<file path="config.mk">
export PLATFORM = asap7
export DESIGN_NAME = cpu_ctrl
export DESIGN_NICKNAME = d
export VERILOG_FILES = /design/src/rtl/cpu_pkg.sv /design/src/rtl/cpu_ctrl.sv
export SDC_FILE = /design/constraint.sdc
export NUM_CORES = 1
export LEC_CHECK = 0
export BUFFER_PORTS_ARGS = -buffer_cell BUFx4_ASAP7_75t_R
export CORE_AREA = 1.5 1.5 5.6 5.8
export CORNER = TC
export CTS_CLUSTER_DIAMETER = 30
export DETAILED_ROUTE_END_ITERATION = 10
export DIE_AREA = 0 0 7.1 7.3
export PLACE_DENSITY = 0.56
export SETUP_SLACK_MARGIN = 15.0
export SYNTH_ARGS = -nofsm -noshare
export SYNTH_HDL_FRONTEND = slang
export SYNTH_SLANG_ARGS = --single-unit
</file>
<file path="constraint.sdc">
# times in ps, capacitances in fF
create_clock -name clk -period 260 [get_ports clk]
set_input_delay 39 -clock clk [delete_from_list [all_inputs] [get_ports clk]]
set_output_delay 39 -clock clk [all_outputs]
set_load 0.5 [all_outputs]
</file>
<file path="src/rtl/cpu_pkg.sv">
// Shared types for the VeriRISC instruction-sequencing controller: opcodes, FSM states and the
// ALU-class opcode predicate.
package cpu_pkg;

    typedef enum logic [2:0] {
        HLT = 3'd0,
        SKZ = 3'd1,
        ADD = 3'd2,
        AND = 3'd3,
        XOR = 3'd4,
        LDA = 3'd5,
        STO = 3'd6,
        JMP = 3'd7
    } opcode_t;

    typedef enum logic [3:0] {
        INST_ADDR  = 4'd0,
        INST_FETCH = 4'd1,
        INST_LOAD  = 4'd2,
        IDLE       = 4'd3,
        OP_ADDR    = 4'd4,
        OP_FETCH   = 4'd5,
        ALU_OP     = 4'd6,
        STORE      = 4'd7,
        HALTED     = 4'd8
    } state_t;

    // Opcodes that read a memory operand and load the accumulator.
    function automatic logic is_aluop(opcode_t op);
        return (op == ADD) || (op == AND) || (op == XOR) || (op == LDA);
    endfunction

endpackage

</file>
<file path="src/rtl/cpu_ctrl.sv">
// VeriRISC fetch/execute sequencer: 8 phases per instruction, HLT parks in HALTED until reset.
// Optional CPU_CTRL_MEM_WAIT_EN adds mem_rdy, stalling INST_FETCH/OP_FETCH while it is low.
module cpu_ctrl
    import cpu_pkg::*;
#(
    parameter int unsigned PHASES = 8
) (
    input  logic    clk,
    input  logic    rst,
`ifdef CPU_CTRL_MEM_WAIT_EN
    input  logic    mem_rdy,
`endif
    input  opcode_t opcode,
    input  logic    zero,
    output logic    sel,
    output logic    rd,
    output logic    ld_ir,
    output logic    inc_pc,
    output logic    ld_pc,
    output logic    ld_ac,
    output logic    wr,
    output logic    data_e,
    output logic    halt
);

    if (PHASES != 8) begin : g_phases_chk
        $error("cpu_ctrl: PHASES must be 8");
    end

    state_t state_q, state_d;
    logic   stall;
    logic   aluop;

`ifdef CPU_CTRL_MEM_WAIT_EN
    assign stall = ~mem_rdy;
`else
    assign stall = 1'b0;
`endif

    assign aluop = is_aluop(opcode);

    always_comb begin
        state_d = state_q;
        unique case (state_q)
            INST_ADDR:  state_d = INST_FETCH;
            INST_FETCH: state_d = stall ? INST_FETCH : INST_LOAD;
            INST_LOAD:  state_d = IDLE;
            IDLE:       state_d = OP_ADDR;
            OP_ADDR:    state_d = (opcode == HLT) ? HALTED : OP_FETCH;
            OP_FETCH:   state_d = stall ? OP_FETCH : ALU_OP;
            ALU_OP:     state_d = STORE;
            STORE:      state_d = INST_ADDR;
            HALTED:     state_d = HALTED;
            default:    state_d = INST_ADDR;
        endcase
    end

    always_comb begin
        sel    = 1'b0;
        rd     = 1'b0;
        ld_ir  = 1'b0;
        inc_pc = 1'b0;
        ld_pc  = 1'b0;
        ld_ac  = 1'b0;
        wr     = 1'b0;
        data_e = 1'b0;
        halt   = 1'b0;
        unique case (state_q)
            INST_ADDR: sel = 1'b1;
            INST_FETCH: begin
                sel = 1'b1;
                rd  = 1'b1;
            end
            INST_LOAD, IDLE: begin
                sel   = 1'b1;
                rd    = 1'b1;
                ld_ir = 1'b1;
            end
            OP_ADDR: begin
                inc_pc = 1'b1;
                halt   = (opcode == HLT);
            end
            OP_FETCH: rd = aluop;
            ALU_OP: begin
                rd     = aluop;
                inc_pc = (opcode == SKZ) && zero;
                ld_pc  = (opcode == JMP);
                data_e = (opcode == STO);
            end
            STORE: begin
                rd     = aluop;
                ld_ac  = aluop;
                inc_pc = (opcode == JMP);
                ld_pc  = (opcode == JMP);
                wr     = (opcode == STO);
                data_e = (opcode == STO);
            end
            HALTED: halt = 1'b1;
            default: begin
                sel    = 1'bx;
                rd     = 1'bx;
                ld_ir  = 1'bx;
                inc_pc = 1'bx;
                ld_pc  = 1'bx;
                ld_ac  = 1'bx;
                wr     = 1'bx;
                data_e = 1'bx;
                halt   = 1'bx;
            end
        endcase
    end

    always_ff @(posedge clk) begin
        if (rst) begin
            state_q <= INST_ADDR;
        end else begin
            state_q <= state_d;
        end
    end

endmodule

</file>
==> results.py, run 1 <==
metrics = {
    "floorplanning": {
        "die_height_um": 7.30,
        "core_um2": 16.4,
        "die_w_um": 7.10,
        "start_util_pct": 31.7,
        "die_area_um2": 51.8,
        "rows": 15,
        "io_pins": 15,
    },
    "critical_path": {
        "cp.buffers_inverters": 2,
        "end_kind": "primary output",
        "critPathArrivalTime_ps": 204,
        "crit_path_max_incr_delay_ps": 56,
        "worst_setup_path_start_kind": "register",
        "crit_path_top_delay_cell": "DFFHQNx1",
        "cp_cell_sequence": "BUFx3 > NAND2x1 > OA211x2 > BUFx4",
        "critPathTopFamily": "flip-flops",
        "worstPathMaxFanout": 5,
        "setup.worst_path.class": "reg2out",
        "crit_required_ps": 221,
    },
    "yosys": {
        "syn_area_um2": 5.21,
        "avgSynthCellArea_um2": 0.116,
        "ys.flop_type": "DFFHQNx1",
        "synth_top_area_share_pct": 22.4,
        "ys_types": 20,
        "synthCells": 45,
        "ys_seq_elements": 4,
        "synthArstFlopShare_pct": 0,
        "yosysSeqAreaShare_pct": 22.4,
        "synthTopCellsByArea": "DFFHQNx1 (22%), AND3x1 (10%), BUFx6f (8.4%)",
        "yosys-top-cells-count": "AND3x1 (6), INVx1 (6), AND4x1 (4), DFFHQNx1 (4)",
        "yosysTopAreaCell": "DFFHQNx1",
        "yosys_warnings": 1,
        "synth_fp_nets": 51,
    },
    "route": {
        "drcViolationCount": 0,
        "dr.pass1.iters": 2,
        "vias": 480,
        "vias_per_cell": 5.00,
        "first_iter_violations": 32,
        "wl_per_cell_um": 1.16,
        "ant_nets": 0,
        "wl_um": 111,
    },
    "layout": {
        "seq_area_um2": 1.18,
        "largest_reg_flops": 4,
        "fin_nets": 74,
        "multi_input_comb_area_um2": 3.27,
        "area_growth_pct": 53.2,
        "largest_register": "state_q",
        "fill_cells": 97,
        "drive_above_1_share_pct": 59.1,
        "n_antenna_cell": 0,
        "reg.largest.list": "state_q: 4 flops",
        "stdcell_area_um2": 7.98,
    },
    "job": {
        "cap_violations": 0,
    },
    "global_route": {
        "grt_start_max_net_pins": 9,
        "grt_pass1_vias": 441,
        "grt.total_usage_pct": 2.83,
        "use_m4_pct": 1.70,
        "grt_use_m2_pct": 6.15,
        "m3_usage_pct": 4.48,
        "busiest_layer": "M2",
        "grt_pass1_wl_um": 184,
        "grt-ovfl-total": 0,
    },
    "place": {
        "pre_cts_slack_ps": 38.8,
        "io_buffer_count": 14,
        "postPlaceCellArea_um2": 7.26,
        "place.gp.congestion": 0.476,
        "post-dp-hpwl_um": 89.7,
    },
    "min_path": {
        "min_path_type": "in2reg",
    },
    "sta": {
        "rsz0062_at_grt": "true",
        "hold_violations": 0,
        "drv_slew": 0,
        "timing.fmax_ghz": 4.11,
        "worstMarginPinSlew_ps": 41.9,
        "max_slew_margin_pct": 86.9,
        "setup_viol": 0,
        "min_period_ps": 243,
        "timing.setup.tns_ps": 0,
        "clock_skew_ps": 1.42,
        "setup_slack_ps": 16.9,
        "period_share_pct": 93.5,
    },
    "power_and_ir_drop": {
        "p_per_area_mw_per_mm2": 7480,
        "vdd_ir_drop_max_mv": 1.16,
        "p_leak_nw": 8.29,
    },
    "outcome": {
        "status": "completed",
    },
    "clocking": {
        "numCtsBuffers": 3,
        "h-tree-depth": 1,
        "path_clk_slew_ps": 10,
        "root_buffer": "BUFx2",
        "clock_sinks": 4,
        "clkLatencyLatePin_ps": 34,
        "cts_max_path_buffers": 2,
        "cts_tree": "done",
    },
}
power breakdown:
group          leakage [nW]  total [W]  internal [W]  switching (W)
clock                 0.205  0.0000187     0.0000116     0.00000711
sequential            0.947  0.0000210     0.0000200    0.000000986
combinational          7.14  0.0000199     0.0000116     0.00000830
layout by cell type, fill, tap and decap left out:
master and count:
BUFx4 13, BUFx3 8, AND3x1 6, INVx1 4, AND4x1 4, AND2x2 3, OR4x1 3, BUFx2 3
DFFHQNx1 3, INVx2 2, NAND2x1 2, XOR2x2 2, OA211x2 2, OAI21x1 1, AND4x2 1, AND5x1 1
NOR2x1 1, AO221x1 1, NAND2x2 1, OA21x2 1, OR3x1 1, OR4x2 1, BUFx4f 1, DFFHQNx2 1
repair_timing:
item                                    CTS  global route
hold buffers                              0             0
gates resized for setup                   3             1
endpoints found under the setup margin    4             5
pin swaps                                 0             2
setup buffers                             1             4
cloned                                    0             0
worst register-to-register path: stages, from the launching register on:
cell      delay, ps
DFFHQNx1         54
BUFx3            24
OR4x1            47
OR4x1            47
NAND2x2          15
metal layers:
layer,wire (um),part of all wire (%)
M2,48,43
M6,0,0
M7,0,0
M3,44,40
M4,11,9.9
M5,6,5.4
kinds of logic (layout without fill, tap and decap cells):
logic type	after synthesis	after routing	share of synthesized area (%)
AO/OA/AOI/OAI	5	5	11.5
XOR/XNOR	2	2	6.16
buffers and inverters	10	31	14.8
flip-flops	4	4	22.4
AND/OR/NAND/NOR	24	24	45.1
through the flow:
stage               std cells  power (W)  util [%]  hold slack [ps]
floorplan                  45  0.0000344         -             51.0
global placement           88  0.0000398      44.3             76.1
detailed placement         88  0.0000398      44.3             76.2
CTS                        92  0.0000591      46.4             39.4
global route               96  0.0000615      48.6             40.5
finish                     96  0.0000597      48.6             39.4
layout make-up:
type                       count  area share, %
multi-input combinational     31           41.0
timing repair buffer          22           26.9
sequential                     4           14.8
tap                           30           11.0
inverter                       6           3.66
clock buffer                   3           2.74
path summary, 6_finish.rpt:
| check | endpoint | cells after the start | slack (ps) | start |
|---|---|---|---|---|
| worst max-delay path | rd | 4 | 17 | state_q[1] |
| worst min-delay path | state_q[3] | 3 | 39 | rst |
| worst max register to register | state_q[3] | 4 | 60 | state_q[2] |
| worst min register to register | state_q[0] | 2 | 78 | state_q[1] |
Power figures use the tool's default switching activity.
==> inputs of run 2 (changes only) <==
- BUFFER_PORTS_ARGS: -buffer_cell BUFx4_ASAP7_75t_R -> default
- CORE_AREA: 1.5 1.5 5.6 5.8 -> 1.2 1.2 5.3 5.5
- DIE_AREA: 0 0 7.1 7.3 -> 0 0 6.5 6.7
- DONT_BUFFER_PORTS: default -> 1
- PLACE_DENSITY: 0.56 -> 0.48
==> run 2 against run 1 <==
Effect of this change: clock-buffer cell count unchanged; critical path type unchanged; largest power group unchanged; worst hold slack got worse by 24 ps; routed wire length decreased by 5.4%; worst setup slack improved by 6.3 ps; combinational power decreased by 40%; first-iteration DRC count decreased by 69%.
==> results.py, run 2 (synthesized netlist as in run 1, its figures left out) <==
metrics = {
    "sta": {
        "drv_slew": 0,
        "worstMarginPinSlew_ps": 72.1,
        "setup_slack_ps": 23.3,
        "rsz0062_at_grt": "false",
        "min_period_ps": 237,
        "timing.fmax_ghz": 4.22,
        "clock_skew_ps": 1.09,
        "max_slew_margin_pct": 77.5,
        "setup_viol": 0,
        "timing.setup.tns_ps": 0,
        "hold_violations": 0,
        "period_share_pct": 91.1,
    },
    "place": {
        "post-dp-hpwl_um": 85.8,
        "pre_cts_slack_ps": 46.5,
        "io_buffer_count": 0,
        "place.gp.congestion": 0.449,
        "dpl.cell_count": 72,
    },
    "floorplanning": {
        "start_util_pct": 31.7,
        "core_um2": 16.4,
        "die_w_um": 6.50,
        "die_height_um": 6.70,
        "rows": 15,
        "io_pins": 15,
        "die_area_um2": 43.6,
    },
    "critical_path": {
        "crit_path_max_incr_delay_ps": 76,
        "worst_setup_path_start_kind": "register",
        "crit_required_ps": 221,
        "cp_cell_sequence": "INVx1 > AND4x1 > AO221x1",
        "crit_path_top_delay_cell": "DFFHQNx1",
        "setup.worst_path.class": "reg2out",
        "end_kind": "primary output",
        "critPathArrivalTime_ps": 198,
        "worstPathMaxFanout": 8,
        "ff2ff_path_depth": 3,
    },
    "global_route": {
        "grt_start_max_net_pins": 9,
        "grt_pass1_vias": 402,
        "grt.total_usage_pct": 3.12,
        "grt-ovfl-total": 0,
        "grt_pass1_wl_um": 170,
    },
    "layout": {
        "largest_register": "state_q",
        "finalCoreUtilization_pct": 37.1,
        "drive_above_1_share_pct": 40.4,
        "fin_nets": 55,
        "area_growth_pct": 16.8,
        "final_common_cell": "AND3x1",
        "final_cell_mix": "AND3x1 (6), INVx1 (4), AND4x1 (4), DFFHQNx1 (4)",
        "reg.largest.list": "state_q: 4 flops",
        "stdcell_count": 77,
        "largest_reg_flops": 4,
        "n_antenna_cell": 0,
    },
    "route": {
        "wl_um": 105,
        "drcViolationCount": 0,
        "dr_wl_m4_um": 9,
        "vias": 408,
        "wl_per_cell_um": 1.36,
        "dr_wl_m3_um": 47,
        "dr.pass1.iters": 3,
        "vias_per_cell": 5.30,
        "wl_m2_um": 37,
        "ant_nets": 0,
        "first_iter_violations": 10,
    },
    "clocking": {
        "clock_sinks": 4,
        "cts_max_path_buffers": 2,
        "clkLatencyLatePin_ps": 34,
        "numCtsBuffers": 3,
        "cts_tree": "done",
        "path_clk_slew_ps": 9,
        "cts_hold_buf": 0,
        "root_buffer": "BUFx2",
        "h-tree-depth": 1,
    },
    "power_and_ir_drop": {
        "p_seq_share_pct": 41.6,
        "power_switching_w": 0.0000137,
        "pwr-share-comb_pct": 22.9,
        "p_int_w": 0.0000381,
        "vdd_ir_drop_max_mv": 0.975,
        "p_leak_nw": 4.88,
        "switching_share_pct": 26.5,
        "p_clk_share_pct": 35.5,
        "p_per_area_mw_per_mm2": 8520,
        "fin_total_pwr_w": 0.0000518,
    },
    "job": {
        "cap_violations": 0,
    },
    "outcome": {
        "status": "completed",
    },
    "min_path": {
        "min_path_type": "in2reg",
        "worstHoldPathCells": 2,
    },
}
## run 2: path summary, 6_finish.rpt
path	slack, ps	start	endpoint
max	23	state_q[0]	inc_pc
min reg2reg	80	state_q[1]	state_q[0]
max reg2reg	55	state_q[0]	state_q[2]
min	15	rst	state_q[3]
## run 2: metal layers
layer / vias to the layer above / global-route usage (%) / part of all wire (%)
M7: - / 0 / 0
M6: 0 / 0 / 0
M5: 0 / 2.37 / 10
M4: 12 / 1.55 / 8.6
M3: 30 / 5.79 / 45
M2: 200 / 5.79 / 35
M1: 166 / - / -
## run 2: repair_timing
action	4_1_cts	5_1_grt
endpoints found under the setup margin	2	1
resized for setup	2	0
setup buffers	0	2
## run 2: worst max-delay path: cells and delay by family (launching register included)
family | cells | cell delay [ps]
buffers and inverters | 1 | 24
and+or+nand+nor | 1 | 36
DFF | 1 | 76
AOI/OAI and AO/OA | 1 | 26
## run 2: final cells by class
type                            instances  area, um2
Inverter                                6      0.292
Tap cell                               30      0.875
Fill cell                              99       10.3
Sequential cell                         4       1.17
Clock buffer                            3      0.219
Multi-Input combinational cell         31       3.27
Timing Repair Buffer                    3      0.262
## run 2: power by group through the flow
stage	sequential (W)	combinational [W]	clock (W)
after floorplan	0.0000215	0.0000129	0
after global placement	0.0000224	0.0000101	0
after detailed placement	0.0000225	0.0000101	0
after CTS	0.0000223	0.0000102	0.0000186
after global routing	0.0000216	0.0000127	0.0000199
final	0.0000215	0.0000119	0.0000184
## run 2: per-stage QoR
step           area [um2]  hold WS, ps
6_report             6.08         15.5
3_3_place_gp         5.66         52.7
4_1_cts              5.90         15.4
5_1_grt              6.08         14.8
2_1_floorplan        5.21         51.0
3_5_place_dp         5.66         52.1
==> inputs of run 3 (changes only) <==
--- a/constraint.sdc
+++ b/constraint.sdc
@@ -4,2 +4,2 @@
 set_output_delay 39 -clock clk [all_outputs]
-set_load 0.5 [all_outputs]
+set_load 1 [all_outputs]
==> run 3 against run 2 <==
Effect of this change: sequential power barely moved; via count is 0.25% lower; worst setup slack better by 1.2 ps; register-to-register slack better by 11 ps; worst hold slack unchanged; sequential share of layout area is 0.19 points higher; combinational power about the same.
==> results.py, run 3 (synthesized netlist as in run 1, its figures left out) <==
metrics = {
    "critical_path": {
        "critPathArrivalTime_ps": 197,
        "crit_required_ps": 221,
        "cp.buffers_inverters": 1,
        "end_kind": "primary output",
        "setup.worst_path.class": "reg2out",
        "cp_cell_sequence": "INVx1 > AND4x1 > AO221x1",
        "worstPathMaxFanout": 8,
        "worst_setup_path_start_kind": "register",
        "crit_path_top_delay_cell": "DFFHQNx2",
        "crit_path_max_incr_delay_ps": 76,
        "critPathTopFamily": "flip-flops",
    },
    "clocking": {
        "cts_hold_buf": 0,
        "clkLatencyLatePin_ps": 34,
        "clock_sinks": 4,
        "h-tree-depth": 1,
        "cts_tree": "done",
        "cts_max_path_buffers": 2,
        "root_buffer": "BUFx2",
        "numCtsBuffers": 3,
        "path_clk_slew_ps": 9,
    },
    "sta": {
        "period_share_pct": 90.6,
        "timing.setup.tns_ps": 0,
        "worstMarginPinSlew_ps": 48.0,
        "hold_ws_ps": 15.5,
        "setup_slack_ps": 24.4,
        "timing.fmax_ghz": 4.25,
        "drv_slew": 0,
        "setup_viol": 0,
        "hold_violations": 0,
        "clock_skew_ps": 1.10,
        "max_slew_margin_pct": 85.0,
        "rsz0062_at_grt": "false",
        "min_period_ps": 236,
    },
    "floorplanning": {
        "die_area_um2": 43.6,
        "io_pins": 15,
        "die_height_um": 6.70,
        "start_util_pct": 31.7,
        "core_um2": 16.4,
        "rows": 15,
        "die_w_um": 6.50,
    },
    "job": {
        "cap_violations": 0,
    },
    "layout": {
        "fin_nets": 55,
        "drive_above_1_share_pct": 42.6,
        "reg.largest.list": "state_q: 4 flops",
        "finalCoreUtilization_pct": 37.2,
        "largest_register": "state_q",
        "n_antenna_cell": 0,
        "final_common_cell": "AND3x1",
        "largest_reg_flops": 4,
        "fill_cells": 99,
        "area_growth_pct": 17.1,
        "final_cell_mix": "AND3x1 (6), INVx1 (4), AND4x1 (4)",
    },
    "route": {
        "wl_um": 105,
        "vias_per_cell": 5.29,
        "wl_per_cell_um": 1.36,
        "first_iter_violations": 10,
        "vias": 407,
        "ant_nets": 0,
        "drcViolationCount": 0,
        "dr.pass1.iters": 3,
    },
    "place": {
        "pre_cts_slack_ps": 44.4,
        "io_buffer_count": 0,
        "post-dp-hpwl_um": 85.8,
        "place.gp.congestion": 0.449,
    },
    "global_route": {
        "grt_pass1_wl_um": 170,
        "grt_pass1_vias": 402,
        "grt-ovfl-total": 0,
        "grt_start_max_net_pins": 9,
        "grt.total_usage_pct": 3.12,
    },
    "power_and_ir_drop": {
        "p_leak_nw": 4.93,
        "vdd_ir_drop_max_mv": 0.987,
        "p_per_area_mw_per_mm2": 8570,
        "fin_total_pwr_w": 0.0000522,
    },
    "outcome": {
        "status": "completed",
    },
    "min_path": {
        "min_path_type": "in2reg",
    },
}
==> run 3: path summary, 6_finish.rpt <==
check / start / end / slack (ps) / cells after the start
worst max-delay path: state_q[0] / inc_pc / 24 / 3
worst min-delay path: rst / state_q[3] / 15 / 2
worst max register to register: state_q[1] / state_q[2] / 66 / 4
worst min register to register: state_q[1] / state_q[0] / 78 / 2
==> run 3: repair_timing <==
item	CTS	global route
endpoints found under the setup margin	3	2
pin swaps	0	0
gates resized for setup	2	1
setup buffers	0	2
==> run 3: area by class of cell <==
class | instances | area, um2 | share of cell area (%)
inverters | 6 | 0.292 | 4.78
well taps | 30 | 0.875 | 14.4
clock buffers | 3 | 0.219 | 3.59
multi-input cells | 31 | 3.27 | 53.6
flip-flops and latches | 4 | 1.18 | 19.4
repair buffers | 3 | 0.262 | 4.31
==> run 3: metrics by stage <==
stage | cells | cell area [um2]
finish | 77 | 6.09
detailed placement | 72 | 5.66
global placement | 72 | 5.66
CTS | 75 | 5.90
global route | 77 | 6.09
floorplan | 45 | 5.21
==> run 3: power by group <==
part | total (W) | switching (W) | internal [W]
logic | 0.0000122 | 0.00000562 | 0.00000656
clock network | 0.0000184 | 0.00000681 | 0.0000116
registers | 0.0000216 | 0.00000160 | 0.0000200
total | 0.0000522 | 0.0000140 | 0.0000382
==> run 3: per-layer routing <==
layer,wire (um),share of wire (%),vias up,global-route usage [%]
M1,-,-,166,-
M2,37,35,199,5.79
M3,47,45,30,5.79
M4,9,8.6,12,1.55
M5,11,10,0,2.37
M6,0,0,0,0
M7,0,0,-,0
